## src/rtl/disparo_jugador.sv

```systemverilog
// rtl/disparo_jugador.sv - Battleship attack stage: shot cursor, hit/miss marking, sink and victory tracking
module disparo_jugador #(
   parameter int N_CELDAS = 15
) (
   input  logic                  clk,
   input  logic                  rst_n,
   input  logic                  en_disparo,
   input  logic                  nuevo_juego,
   input  logic                  izquierda,
   input  logic                  arriba,
   input  logic                  abajo,
   input  logic                  derecha,
   input  logic                  disparar,
   input  logic [4:0][4:0][3:0]  matriz_enemigo,
   output logic [4:0][4:0][3:0]  matriz_disparos,
   output logic [2:0]            posicion_x,
   output logic [2:0]            posicion_y,
   output logic                  acierto,
   output logic                  fallo,
   output logic                  hundido,
   output logic [2:0]            barco_hundido,
   output logic                  fin_turno,
   output logic                  victoria
);

   typedef enum logic [2:0] {IDLE, CARGA, APUNTAR, EVAL, GANADO} estado_t;

   localparam logic [3:0] META = 4'(N_CELDAS);

   estado_t              estado, estado_sig;
   logic                 cargado;
   logic [4:0][4:0][3:0] tablero;
   logic [2:0]           obj_x, obj_y;
   logic [4:0][2:0]      golpes;
   logic [3:0]           total;

   logic [3:0] valor;
   logic [2:0] id_barco, idx;
   logic       es_barco, hunde, gana, celda_libre, pausa;

   // Board values 6..15 fall outside 1..5 and are evaluated as water.
   assign valor       = tablero[obj_y][obj_x];
   assign es_barco    = (valor >= 4'd1) && (valor <= 4'd5);
   assign id_barco    = valor[2:0];
   assign idx         = id_barco - 3'd1;
   assign hunde       = (golpes[idx] + 3'd1) == id_barco;
   assign gana        = (total + 4'd1) == META;
   assign celda_libre = matriz_disparos[posicion_y][posicion_x] == 4'd0;
   assign pausa       = (estado != GANADO) && !en_disparo;

   always_ff @(posedge clk or negedge rst_n) begin
      if (!rst_n) estado <= IDLE;
      else        estado <= estado_sig;
   end

   always_comb begin
      estado_sig = estado;
      if (nuevo_juego) begin
         estado_sig = IDLE;
      end else if (pausa) begin
         estado_sig = IDLE;
      end else begin
         case (estado)
            IDLE:    estado_sig = cargado ? APUNTAR : CARGA;
            CARGA:   estado_sig = APUNTAR;
            APUNTAR: if (disparar && celda_libre) estado_sig = EVAL;
            EVAL:    estado_sig = (es_barco && gana) ? GANADO : APUNTAR;
            GANADO:  estado_sig = GANADO;
            default: estado_sig = IDLE;
         endcase
      end
   end

   always_ff @(posedge clk or negedge rst_n) begin
      if (!rst_n) begin
         cargado         <= 1'b0;
         tablero         <= '0;
         matriz_disparos <= '0;
         obj_x           <= '0;
         obj_y           <= '0;
         golpes          <= '0;
         total           <= '0;
         posicion_x      <= 3'd4;
         posicion_y      <= 3'd4;
         acierto         <= 1'b0;
         fallo           <= 1'b0;
         hundido         <= 1'b0;
         fin_turno       <= 1'b0;
         barco_hundido   <= '0;
         victoria        <= 1'b0;
      end else begin
         acierto   <= 1'b0;
         fallo     <= 1'b0;
         hundido   <= 1'b0;
         fin_turno <= 1'b0;
         if (nuevo_juego) begin
            cargado         <= 1'b0;
            matriz_disparos <= '0;
            golpes          <= '0;
            total           <= '0;
            posicion_x      <= 3'd4;
            posicion_y      <= 3'd4;
            barco_hundido   <= '0;
            victoria        <= 1'b0;
         end else if (!pausa) begin
            case (estado)
               CARGA: begin
                  tablero <= matriz_enemigo;
                  cargado <= 1'b1;
               end
               APUNTAR: begin
                  // A fire pulse swallows any move in the same cycle, even if the shot is refused.
                  if (disparar) begin
                     if (celda_libre) begin
                        obj_x <= posicion_x;
                        obj_y <= posicion_y;
                     end
                  end else begin
                     if (arriba && !abajo && posicion_y != 3'd4)     posicion_y <= posicion_y + 3'd1;
                     if (abajo && !arriba && posicion_y != 3'd0)     posicion_y <= posicion_y - 3'd1;
                     if (izquierda && !derecha && posicion_x != 3'd4) posicion_x <= posicion_x + 3'd1;
                     if (derecha && !izquierda && posicion_x != 3'd0) posicion_x <= posicion_x - 3'd1;
                  end
               end
               EVAL: begin
                  if (es_barco) begin
                     matriz_disparos[obj_y][obj_x] <= 4'd9;
                     acierto     <= 1'b1;
                     golpes[idx] <= golpes[idx] + 3'd1;
                     total       <= total + 4'd1;
                     if (hunde) begin
                        hundido       <= 1'b1;
                        barco_hundido <= id_barco;
                     end
                     if (gana) victoria <= 1'b1;
                  end else begin
                     matriz_disparos[obj_y][obj_x] <= 4'd8;
                     fallo     <= 1'b1;
                     fin_turno <= 1'b1;
                  end
               end
               default: ;
            endcase
         end
      end
   end

endmodule

```

## config.mk

```make
export PLATFORM = asap7
export DESIGN_NAME = disparo_jugador
export DESIGN_NICKNAME = d
export VERILOG_FILES = /design/src/rtl/disparo_jugador.sv
export SDC_FILE = /design/constraint.sdc
export NUM_CORES = 1
export LEC_CHECK = 0
export BUFFER_PORTS_ARGS = -buffer_cell BUFx4_ASAP7_75t_R
export CAP_MARGIN = 30
export CORE_ASPECT_RATIO = 2
export CORE_MARGIN = 1
export CORE_UTILIZATION = 58
export CORNER = TC
export DETAILED_ROUTE_END_ITERATION = 16
export PLACE_DENSITY = 0.83
export SYNTH_ARGS = -nofsm -noshare
export SYNTH_HDL_FRONTEND = slang
export SYNTH_SLANG_ARGS = --single-unit
export TNS_END_PERCENT = 20
```

## constraint.sdc

```tcl
# times in ps, capacitances in fF
create_clock -name clk -period 620 [get_ports clk]
set_input_delay 31 -clock clk [delete_from_list [all_inputs] [get_ports clk]]
set_output_delay 31 -clock clk [all_outputs]
set_load 2 [all_outputs]
```

=== Word-level counts from Yosys, hierarchy flattened ===
Index checks and enable logic that the tools add are counted.

* $add $sub $neg: 7
* Magnitude comparators: 10
* Equal/unequal tests: 12
* Mux-type cells: 73
* Bitwise logic cells: 8
* Reduce and logical (&&, ||, !) cells: 41

{| class="wikitable"
|+ Operators with widths
! kind !! number
|-
| 2-to-1 mux 100 bit || 4
|-
| binary-select mux 20 bit (select 3 bit) || 2
|-
| AND 75 bit || 1
|-
| NOT 75 bit || 1
|-
| 2-to-1 mux 3 bit || 23
|-
| demux 20 bit (select 3 bit) || 1
|-
| 2-to-1 mux 15 bit || 4
|-
| 2-to-1 mux 20 bit || 3
|-
| AND 50 bit || 1
|-
| NOT 50 bit || 1
|-
| bitwise OR 50 bit || 1
|-
| 2-to-1 mux 4 bit || 7
|-
| bitwise OR 25 bit || 1
|-
| binary-select mux 4 bit (select 3 bit) || 2
|-
| 2-to-1 mux 1 bit || 21
|-
| less-than comparator 3 x 4 -> 1 bit, second input constant || 5
|-
| AND reduction 4 bit || 4
|-
| bitwise mux 15 bit || 1
|-
| logical AND 1 bit || 15
|-
| case mux 3 bit (5 select lines) || 1
|-
| demux 4 bit (select 3 bit) || 1
|-
| nonzero test 2 bit || 6
|-
| nonzero test 3 bit || 4
|-
| adder 3 x 1 -> 3 bit, second input constant || 3
|-
| 23 further kinds || 38
|}

* Flip-flop bits (word level): 242
* Input port bits: 109
* Logic and storage cells: 218

=== Logic depth before layout (Yosys ltp) ===
Gate-level depths: netlist (run 1).

* Depth in word-level cells: 14
* Depth in mapped cells: 15

=== Worst setup path after synthesis (run 1) ===
Ideal clock, no wire load.

* Path type: reg-to-reg
* Start: register obj_y[0]
* End: register barco_hundido[0]
* Arrival: 470.9 ps
* Required time: 592.6 ps
* Slack: 121.7 ps
* Cell stages (with the launch flop): 14
* Path buffers: 1
* Period minus slack after synthesis: 498.3 ps
* Cells stage by stage: DFFASRHQNx1 -> AND2x2 -> NAND2x2 -> BUFx5 -> OAI22x1 -> OA21x2 -> OR3x1 -> OR4x1 -> XNOR2x1 -> AOI22x1 -> XNOR2x2 -> OR3x2 -> AO211x2 -> AOI221x1

* Cells in the longest elaborated chain, start to end: 11
* Elaborated cells on any way between the ends: 20
* Those cells by class: 2 x add/sub; 2 x order compare; 1 x eq/ne; 11 x mux; 4 x reduce/logical

{| class="wikitable"
|+ Ends and longest elaborated chain
! item !! RTL line !! source
|-
| start: declaration || 33 || <nowiki>logic [2:0] obj_x, obj_y;</nowiki>
|-
| start signal: assignment || 116 || <nowiki>obj_y <= posicion_y;</nowiki>
|-
| binary-select mux 20 bit (select 3 bit) * || 42 || <nowiki>assign valor = tablero[obj_y][obj_x];</nowiki>
|-
| 2-to-1 mux 20 bit (not written as such) * || 42 ||
|-
| binary-select mux 4 bit (select 3 bit) * || 42 ||
|-
| 2-to-1 mux 4 bit (not written as such) * || 42 ||
|-
| subtractor 3 x 1 -> 3 bit || 45 || <nowiki>assign idx = id_barco - 3'd1;</nowiki>
|-
| binary-select mux 3 bit (select 3 bit) || 46 || <nowiki>assign hunde = (golpes[idx] + 3'd1) == id_barco;</nowiki>
|-
| 2-to-1 mux 3 bit (not written as such) || 46 ||
|-
| adder 3 x 1 -> 3 bit || 46 ||
|-
| == test 3 bit || 46 ||
|-
| nonzero test 2 bit (no line) || - ||
|-
| AND reduction 4 bit (no line) || - ||
|-
| end signal: assignment || 133 || <nowiki>barco_hundido <= id_barco;</nowiki>
|-
| end: declaration || 21 || <nowiki>output logic [2:0] barco_hundido,</nowiki>
|}

Mark *: on every way between the ends. The rest lies on a longest branch, timed or not. The select of a mux whose other input is x is not followed.
A chain may end at the register's enable or synchronous reset.

=== Final worst setup path (run 1) ===
* Start: register obj_y[2]
* End: register barco_hundido[2]

The elaborated chain is that of the path after synthesis.

==> results of run 1 <==
==> Yosys cell counts, types with 3 or more instances <==
cell type	n
NOR2x1_ASAP7_75t_R	129
AOI21x1_ASAP7_75t_R	3
NAND2x1_ASAP7_75t_R	71
AOI221x1_ASAP7_75t_R	4
AND3x1_ASAP7_75t_R	69
OR2x2_ASAP7_75t_R	10
OR4x1_ASAP7_75t_R	7
DFFASRHQNx1_ASAP7_75t_R	242
OA21x2_ASAP7_75t_R	34
AND5x1_ASAP7_75t_R	21
AO32x1_ASAP7_75t_R	29
AOI22x1_ASAP7_75t_R	5
OAI22x1_ASAP7_75t_R	26
AO21x1_ASAP7_75t_R	164
BUFx2_ASAP7_75t_R	63
AND2x2_ASAP7_75t_R	47
INVx1_ASAP7_75t_R	191
AND4x1_ASAP7_75t_R	8
NOR3x1_ASAP7_75t_R	4
BUFx3_ASAP7_75t_R	6
OR3x1_ASAP7_75t_R	29
XNOR2x2_ASAP7_75t_R	7
OA211x2_ASAP7_75t_R	30
NAND2x2_ASAP7_75t_R	3
AOI211x1_ASAP7_75t_R	3
OAI21x1_ASAP7_75t_R	13
==> metrics by stage <==
step	setup WS [ps]	util	hold WS, ps	std cells
after floorplan	122	-	4.33	1482
after global placement	68.5	0.703	42.7	1839
after detailed placement	61.8	0.703	43.5	1839
after CTS	54.4	0.762	5.08	2036
after global routing	35.4	0.762	2.55	2036
final	40.3	0.762	3.57	2036
==> final timing paths <==
path	to	depth (start not counted)	from	slack, ps
max	barco_hundido[2]$_DFFE_PN0P_	12	obj_y[2]$_DFFE_PN0P_	40
min	tablero[89]$_DFFE_PN0P_	4	matriz_enemigo[89]	4
max reg2reg	barco_hundido[2]$_DFFE_PN0P_	12	obj_y[2]$_DFFE_PN0P_	40
min reg2reg	matriz_disparos[48]$_DFFE_PN0P_	1	matriz_disparos[48]$_DFFE_PN0P_	61
max in group asynchronous	tablero[64]$_DFFE_PN0P_	5	rst_n	515
min in group asynchronous	posicion_y[2]$_DFFE_PN1P_	5	rst_n	14
==> state kept, by name (all words and copies together) (netlist names) <==
name	cells
acierto	1
barco_hundido	3
total	4
cargado	1
obj_y	3
estado	3
fin_turno	1
victoria	1
hundido	1
golpes	15
posicion_y	3
obj_x	3
posicion_x	3
matriz_disparos	100
tablero	100
==> cells by family (layout without fill, tap and decap cells) <==
group	after synthesis	count (layout)	synth area share
and+or+nand+nor	402	402	0.206
DFF	242	242	0.515
xor gates and xnor gates	11	11	0.0101
other	1	242	0.000245
buffers and inverters	265	637	0.0784
AOI/OAI and AO/OA	320	320	0.190
==> final cells by class <==
class / count / area share
inverters: 193 / 0.0367
flip-flops and latches: 242 / 0.396
clock inverters: 5 / 0.00309
clock buffers: 16 / 0.0185
tie cells: 242 / 0.0457
well taps: 182 / 0.0229
repair buffers: 423 / 0.164
multi-input cells: 733 / 0.313
==> worst register-to-register path: cells and delay by family, from the launching register on <==
kind / cells / stage delay, ps
AND/OR/NAND/NOR: 4 / 189
AO/OA/AOI/OAI: 5 / 141
flip-flops: 1 / 88
XOR/XNOR: 2 / 80
buffers and inverters: 1 / 53
==> where the power goes <==
part           switching [µW]  internal, µW  total, µW
registers                55.2           399        454
clock network             160           151        311
logic                     264           209        473
==> what timing repair did <==
item	CTS	global route
hold buffers	176	0
endpoints found under the hold margin	176	0
setup buffers	0	0
==> routing by layer <==
layer,vias to the layer above,share of wire,GRT usage
M7,-,0,0.000292
M5,2,0.037,0.0367
M3,1342,0.56,0.351
M4,137,0.13,0.0341
M6,2,0,0
M1,5093,-,-
M2,7673,0.27,0.287
==> flow_summary.toml, run 1 <==
[sta]
worstMarginPinSlew_ps = 256
worst_slew_margin_rel = 0.201
hold_violations = 0
clock.fmax_mhz = 1730
final_period_minus_worst_setup_slack_ps = 580
fin_setup_tns_ps = 0
post-route-period-util = 0.935
fin_worst_skew_ps = 8.81
report.final.slew_viol_count = 0
final-setup-viol-count = 0
grt_setup_unrepaired = "no"

[clock_network]
clockBufferDepth = 3
cts_max_level = 1
cts.clk_slew.worst_paths_ps = 23
insertion_delay_of_the_later_clocked_pin_in_the_worst_skew_pair_ps = 83
cts_inserted_buffers = 13
tritoncts = "built"
clockRootBuffer = "BUFx8_ASAP7_75t_R"
numClockSinks = 242

[status]
run_status = "completed"

[global_route]
grt_start_max_net_pins = 75
first_pass_grt_wire_length_mm = 7.19
grt_pass1_vias = 13300
globalRouteTotalUtil = 0.147
grt.overflow.total = 0

[logic_synthesis]
synthDominantCellAreaShare = 0.515
post_synth.cell_area_avg_um2 = 0.144
syn-cell-area_um2 = 178
synth_sequential_area_ratio = 0.515
netlist_instances = 1241
yosysUniqueCellTypes = 45
asyncSetResetFlopFracSynth = 1.00
synth.ff_latch_count = 242
synth_warnings = 1
synth.area.top_cells = "DFFASRHQNx1_ASAP7_75t_R (51%), AO21x1_ASAP7_75t_R (8.1%), NOR2x1_ASAP7_75t_R (6.3%)"
synth_flop_type = "DFFASRHQNx1_ASAP7_75t_R"
synth_area_leader_cell = "DFFASRHQNx1_ASAP7_75t_R"

[drt]
total_m3_wirelength_after_detailed_routing_mm = 2.66
postRouteWirelength_mm = 4.73
first_pass_iters = 4
drtAntennaViolNets = 0
drt_first_iter_violations = 413
post_drt_wl_per_cell_um = 2.32
m4RoutedLength_um = 601
wl_m2_mm = 1.30
post_drt_via_cell_ratio = 7.00
remaining_drc_errors = 0
num_vias = 14200

[die]
site_rows = 91
io_pins = 223
fp.dieArea_um2 = 386
start_util = 0.586
floorplan.die.height_um = 26.8
chipWidth_um = 14.4
floorplan.core_area_um2 = 304

[layout]
syn_to_final_growth_pct = 29.9
antenna_cells = 0
filler_cell_count_in_the_final_layout = 1342
top_library_cells_by_usage_in_the_layout_fill_and_taps_aside = "DFFASRHQNx1_ASAP7_75t_R (242), TIEHIx1_ASAP7_75t_R (242), BUFx4_ASAP7_75t_R (221)"
area_used_by_multi_input_combinational_logic_um2 = 72.4
finalInstanceArea_um2 = 232
area.sequential_um2 = 91.7
final_net_count = 1957
drive_above_1_share = 0.317

[pwr]
power.total_uw = 1240
cellPowerDensity_nw_per_um2 = 5350
total_leakage_power_uw = 0.176
power.ir.vdd_worst_mv = 3.29

[placed_design]
place.gp.congestion = 0.656
dpl.hpwl_mm = 3.37
numPortBuffers = 222
dpl-instance-area_um2 = 214

[critical_path]
required_ps = 674
timing.critical_path.cells = "BUFx3 > AND2x2 > AO32x1 > OA21x2 > OR3x1 > OR4x1 > XNOR2x1 > AOI22x1 > XNOR2x2 > OR3x2 > AO211x2 > AOI221x1"
crit_fanout = 25
crit_type = "register to register"
crit_path_end_kind = "register"
worst_ep_arrival_time_ps = 634
crit_family = "simple AND/OR/NAND/NOR gates"
startpoint_type = "register"
worst-path-buf-inv = 1
critical_path.slowest_cell = "DFFASRHQNx1_ASAP7_75t_R"
cpPeakStageDelay_ps = 88

[worst_hold_path]
hold_path_class = "input pin to register"

[job]
maxCapViolations = 0
(Power assumes the default switching activity.)
==> run 2: changes to the inputs <==
==> constraint.sdc (replaced) <==
# times in ps, capacitances in fF
create_clock -name clk -period 580 [get_ports clk]
set_input_delay 29 -clock clk [delete_from_list [all_inputs] [get_ports clk]]
set_output_delay 29 -clock clk [all_outputs]
set_load 2 [all_outputs]
==> flow_summary.toml, run 2 (synthesis results as in run 1) <==
[critical_path]
worst_setup_path_startpoint = "obj_y[2]$_DFFE_PN0P_"
crit_path_end_kind = "register"
worst-path-buf-inv = 1
crit_family = "compound AO/OA/AOI/OAI gates"
crit_fanout = 24
timing.critical_path.cells = "BUFx3 > NAND2x1 > OA211x2 > OA21x2 > OA21x2 > OR3x1 > OR4x1 > XNOR2x1 > AOI22x1 > XNOR2x2 > OR3x2 > AO211x2 > AOI221x1"
crit_type = "register to register"
cpPeakStageDelay_ps = 72
critical_path.slowest_cell = "DFFASRHQNx1_ASAP7_75t_R"
worst_ep_arrival_time_ps = 599
startpoint_type = "register"
reg2reg_from = "obj_y[2]$_DFFE_PN0P_"
required_ps = 635
critical_path.most_common_cell = "OA21x2_ASAP7_75t_R"

[drt]
drtAntennaViolNets = 0
remaining_drc_errors = 0
post_drt_via_cell_ratio = 6.99
total_m3_wirelength_after_detailed_routing_mm = 2.64
first_pass_iters = 4
post_drt_wl_per_cell_um = 2.32
m4RoutedLength_um = 554
num_vias = 14200
postRouteWirelength_mm = 4.72
drt_first_iter_violations = 347
wl_m2_mm = 1.30

[sta]
fin_setup_tns_ps = 0
final-setup-viol-count = 0
clock.fmax_mhz = 1840
report.final.slew_viol_count = 0
hold_violations = 0
worstMarginPinSlew_ps = 260
worst_slew_margin_rel = 0.187
grt_setup_unrepaired = "no"
final_period_minus_worst_setup_slack_ps = 544
post-route-period-util = 0.937
fin_worst_skew_ps = 7.63

[layout]
filler_cell_count_in_the_final_layout = 1369
area.sequential_um2 = 91.7
syn_to_final_growth_pct = 30.0
top_library_cells_by_usage_in_the_layout_fill_and_taps_aside = "DFFASRHQNx1_ASAP7_75t_R (242), TIEHIx1_ASAP7_75t_R (242), BUFx4_ASAP7_75t_R (221)"
area_used_by_multi_input_combinational_logic_um2 = 72.4
drive_above_1_share = 0.316
final_net_count = 1956
antenna_cells = 0
top_regs = "matriz_disparos (100), tablero (100), golpes (15)"

[worst_hold_path]
hold_path_class = "input pin to register"
min_from = "nuevo_juego"

[clock_network]
insertion_delay_of_the_later_clocked_pin_in_the_worst_skew_pair_ps = 83
cts_inserted_buffers = 13
postCtsSetupRepairBufs = 0
cts_max_level = 1
clockRootBuffer = "BUFx8_ASAP7_75t_R"
clockBufferDepth = 3
tritoncts = "built"
cts.clk_slew.worst_paths_ps = 19
numClockSinks = 242

[die]
io_pins = 223
chipWidth_um = 14.4
site_rows = 91
start_util = 0.586
floorplan.die.height_um = 26.8
fp.dieArea_um2 = 386
floorplan.core_area_um2 = 304

[global_route]
globalRouteTotalUtil = 0.147
grt.overflow.total = 0
first_pass_grt_wire_length_mm = 7.21
fraction_of_m2_tracks_used_by_global_routing = 0.283
grt_pass1_vias = 13300
grtUsagem4 = 0.0332
grt.m3_usage = 0.351
grt_start_max_net_pins = 73
grt_busiest_layer = "M3"

[job]
maxCapViolations = 0

[pwr]
p_int_uw = 816
power.ir.vdd_worst_mv = 2.52
power.total_uw = 1330
switching_share = 0.385
combPwrFrac = 0.384
pwr-share-seq = 0.365
power.switching_uw = 512
total_leakage_power_uw = 0.176
pwr-share-clk = 0.251
cellPowerDensity_nw_per_um2 = 5730

[placed_design]
place.gp.congestion = 0.636
numPortBuffers = 222
dpl.hpwl_mm = 3.41

[status]
run_status = "completed"
[run 2: metrics by stage]
| stage | area (µm²) | setup slack (ps) | cells | hold slack (ps) | utilization |
|---|---|---|---|---|---|
| finish | 232 | 36.3 | 2034 | 3.57 | 0.762 |
| global route | 232 | 26.9 | 2034 | 1.85 | 0.762 |
| CTS | 232 | 40.1 | 2034 | 1.99 | 0.762 |
| detailed placement | 214 | 48.6 | 1839 | 48.8 | 0.704 |
| global placement | 214 | 55.4 | 1839 | 48.6 | 0.704 |
| floorplan | 189 | 81.7 | 1482 | 2.33 | - |
[run 2: cell type report]
cell class | count | share of cell area
Sequential cell | 242 | 0.396
Tap cell | 182 | 0.0229
Clock inverter | 3 | 0.00258
Tie cell | 242 | 0.0457
Inverter | 193 | 0.0366
Timing Repair Buffer | 422 | 0.164
Multi-Input combinational cell | 733 | 0.313
Clock buffer | 17 | 0.0189
[run 2: timing repair]
item	in CTS	in global routing
endpoints found under the setup margin	0	0
gates resized for setup	0	0
endpoints found under the hold margin	206	0
hold buffers	175	0
[run 2: worst paths after layout]
| kind | to | slack (ps) | cells past startpoint |
|---|---|---|---|
| max reg2reg | barco_hundido[0]$_DFFE_PN0P_ | 36 | 13 |
| min in group asynchronous | matriz_disparos[52]$_DFFE_PN0P_ | 11 | 4 |
| min reg2reg | matriz_disparos[76]$_DFFE_PN0P_ | 62 | 1 |
| max in group asynchronous | matriz_disparos[51]$_DFFE_PN0P_ | 446 | 5 |
| max | barco_hundido[0]$_DFFE_PN0P_ | 36 | 13 |
| min | posicion_y[1]$_DFFE_PN0P_ | 4 | 2 |
[run 2: routing by layer]
metal  vias to the layer above  share of wire
M4                         150           0.12
M6                           2              0
M7                           -        0.00021
M1                        5090              -
M5                           2          0.046
M2                        7688           0.28
M3                        1290           0.56
[run 2: power by group through the flow]
stage	registers, µW	clock network [µW]	logic [µW]
3_3_place_gp	491	0	471
5_1_grt	486	345	526
4_1_cts	483	332	497
2_1_floorplan	480	0	396
6_report	485	334	510
3_5_place_dp	492	0	476
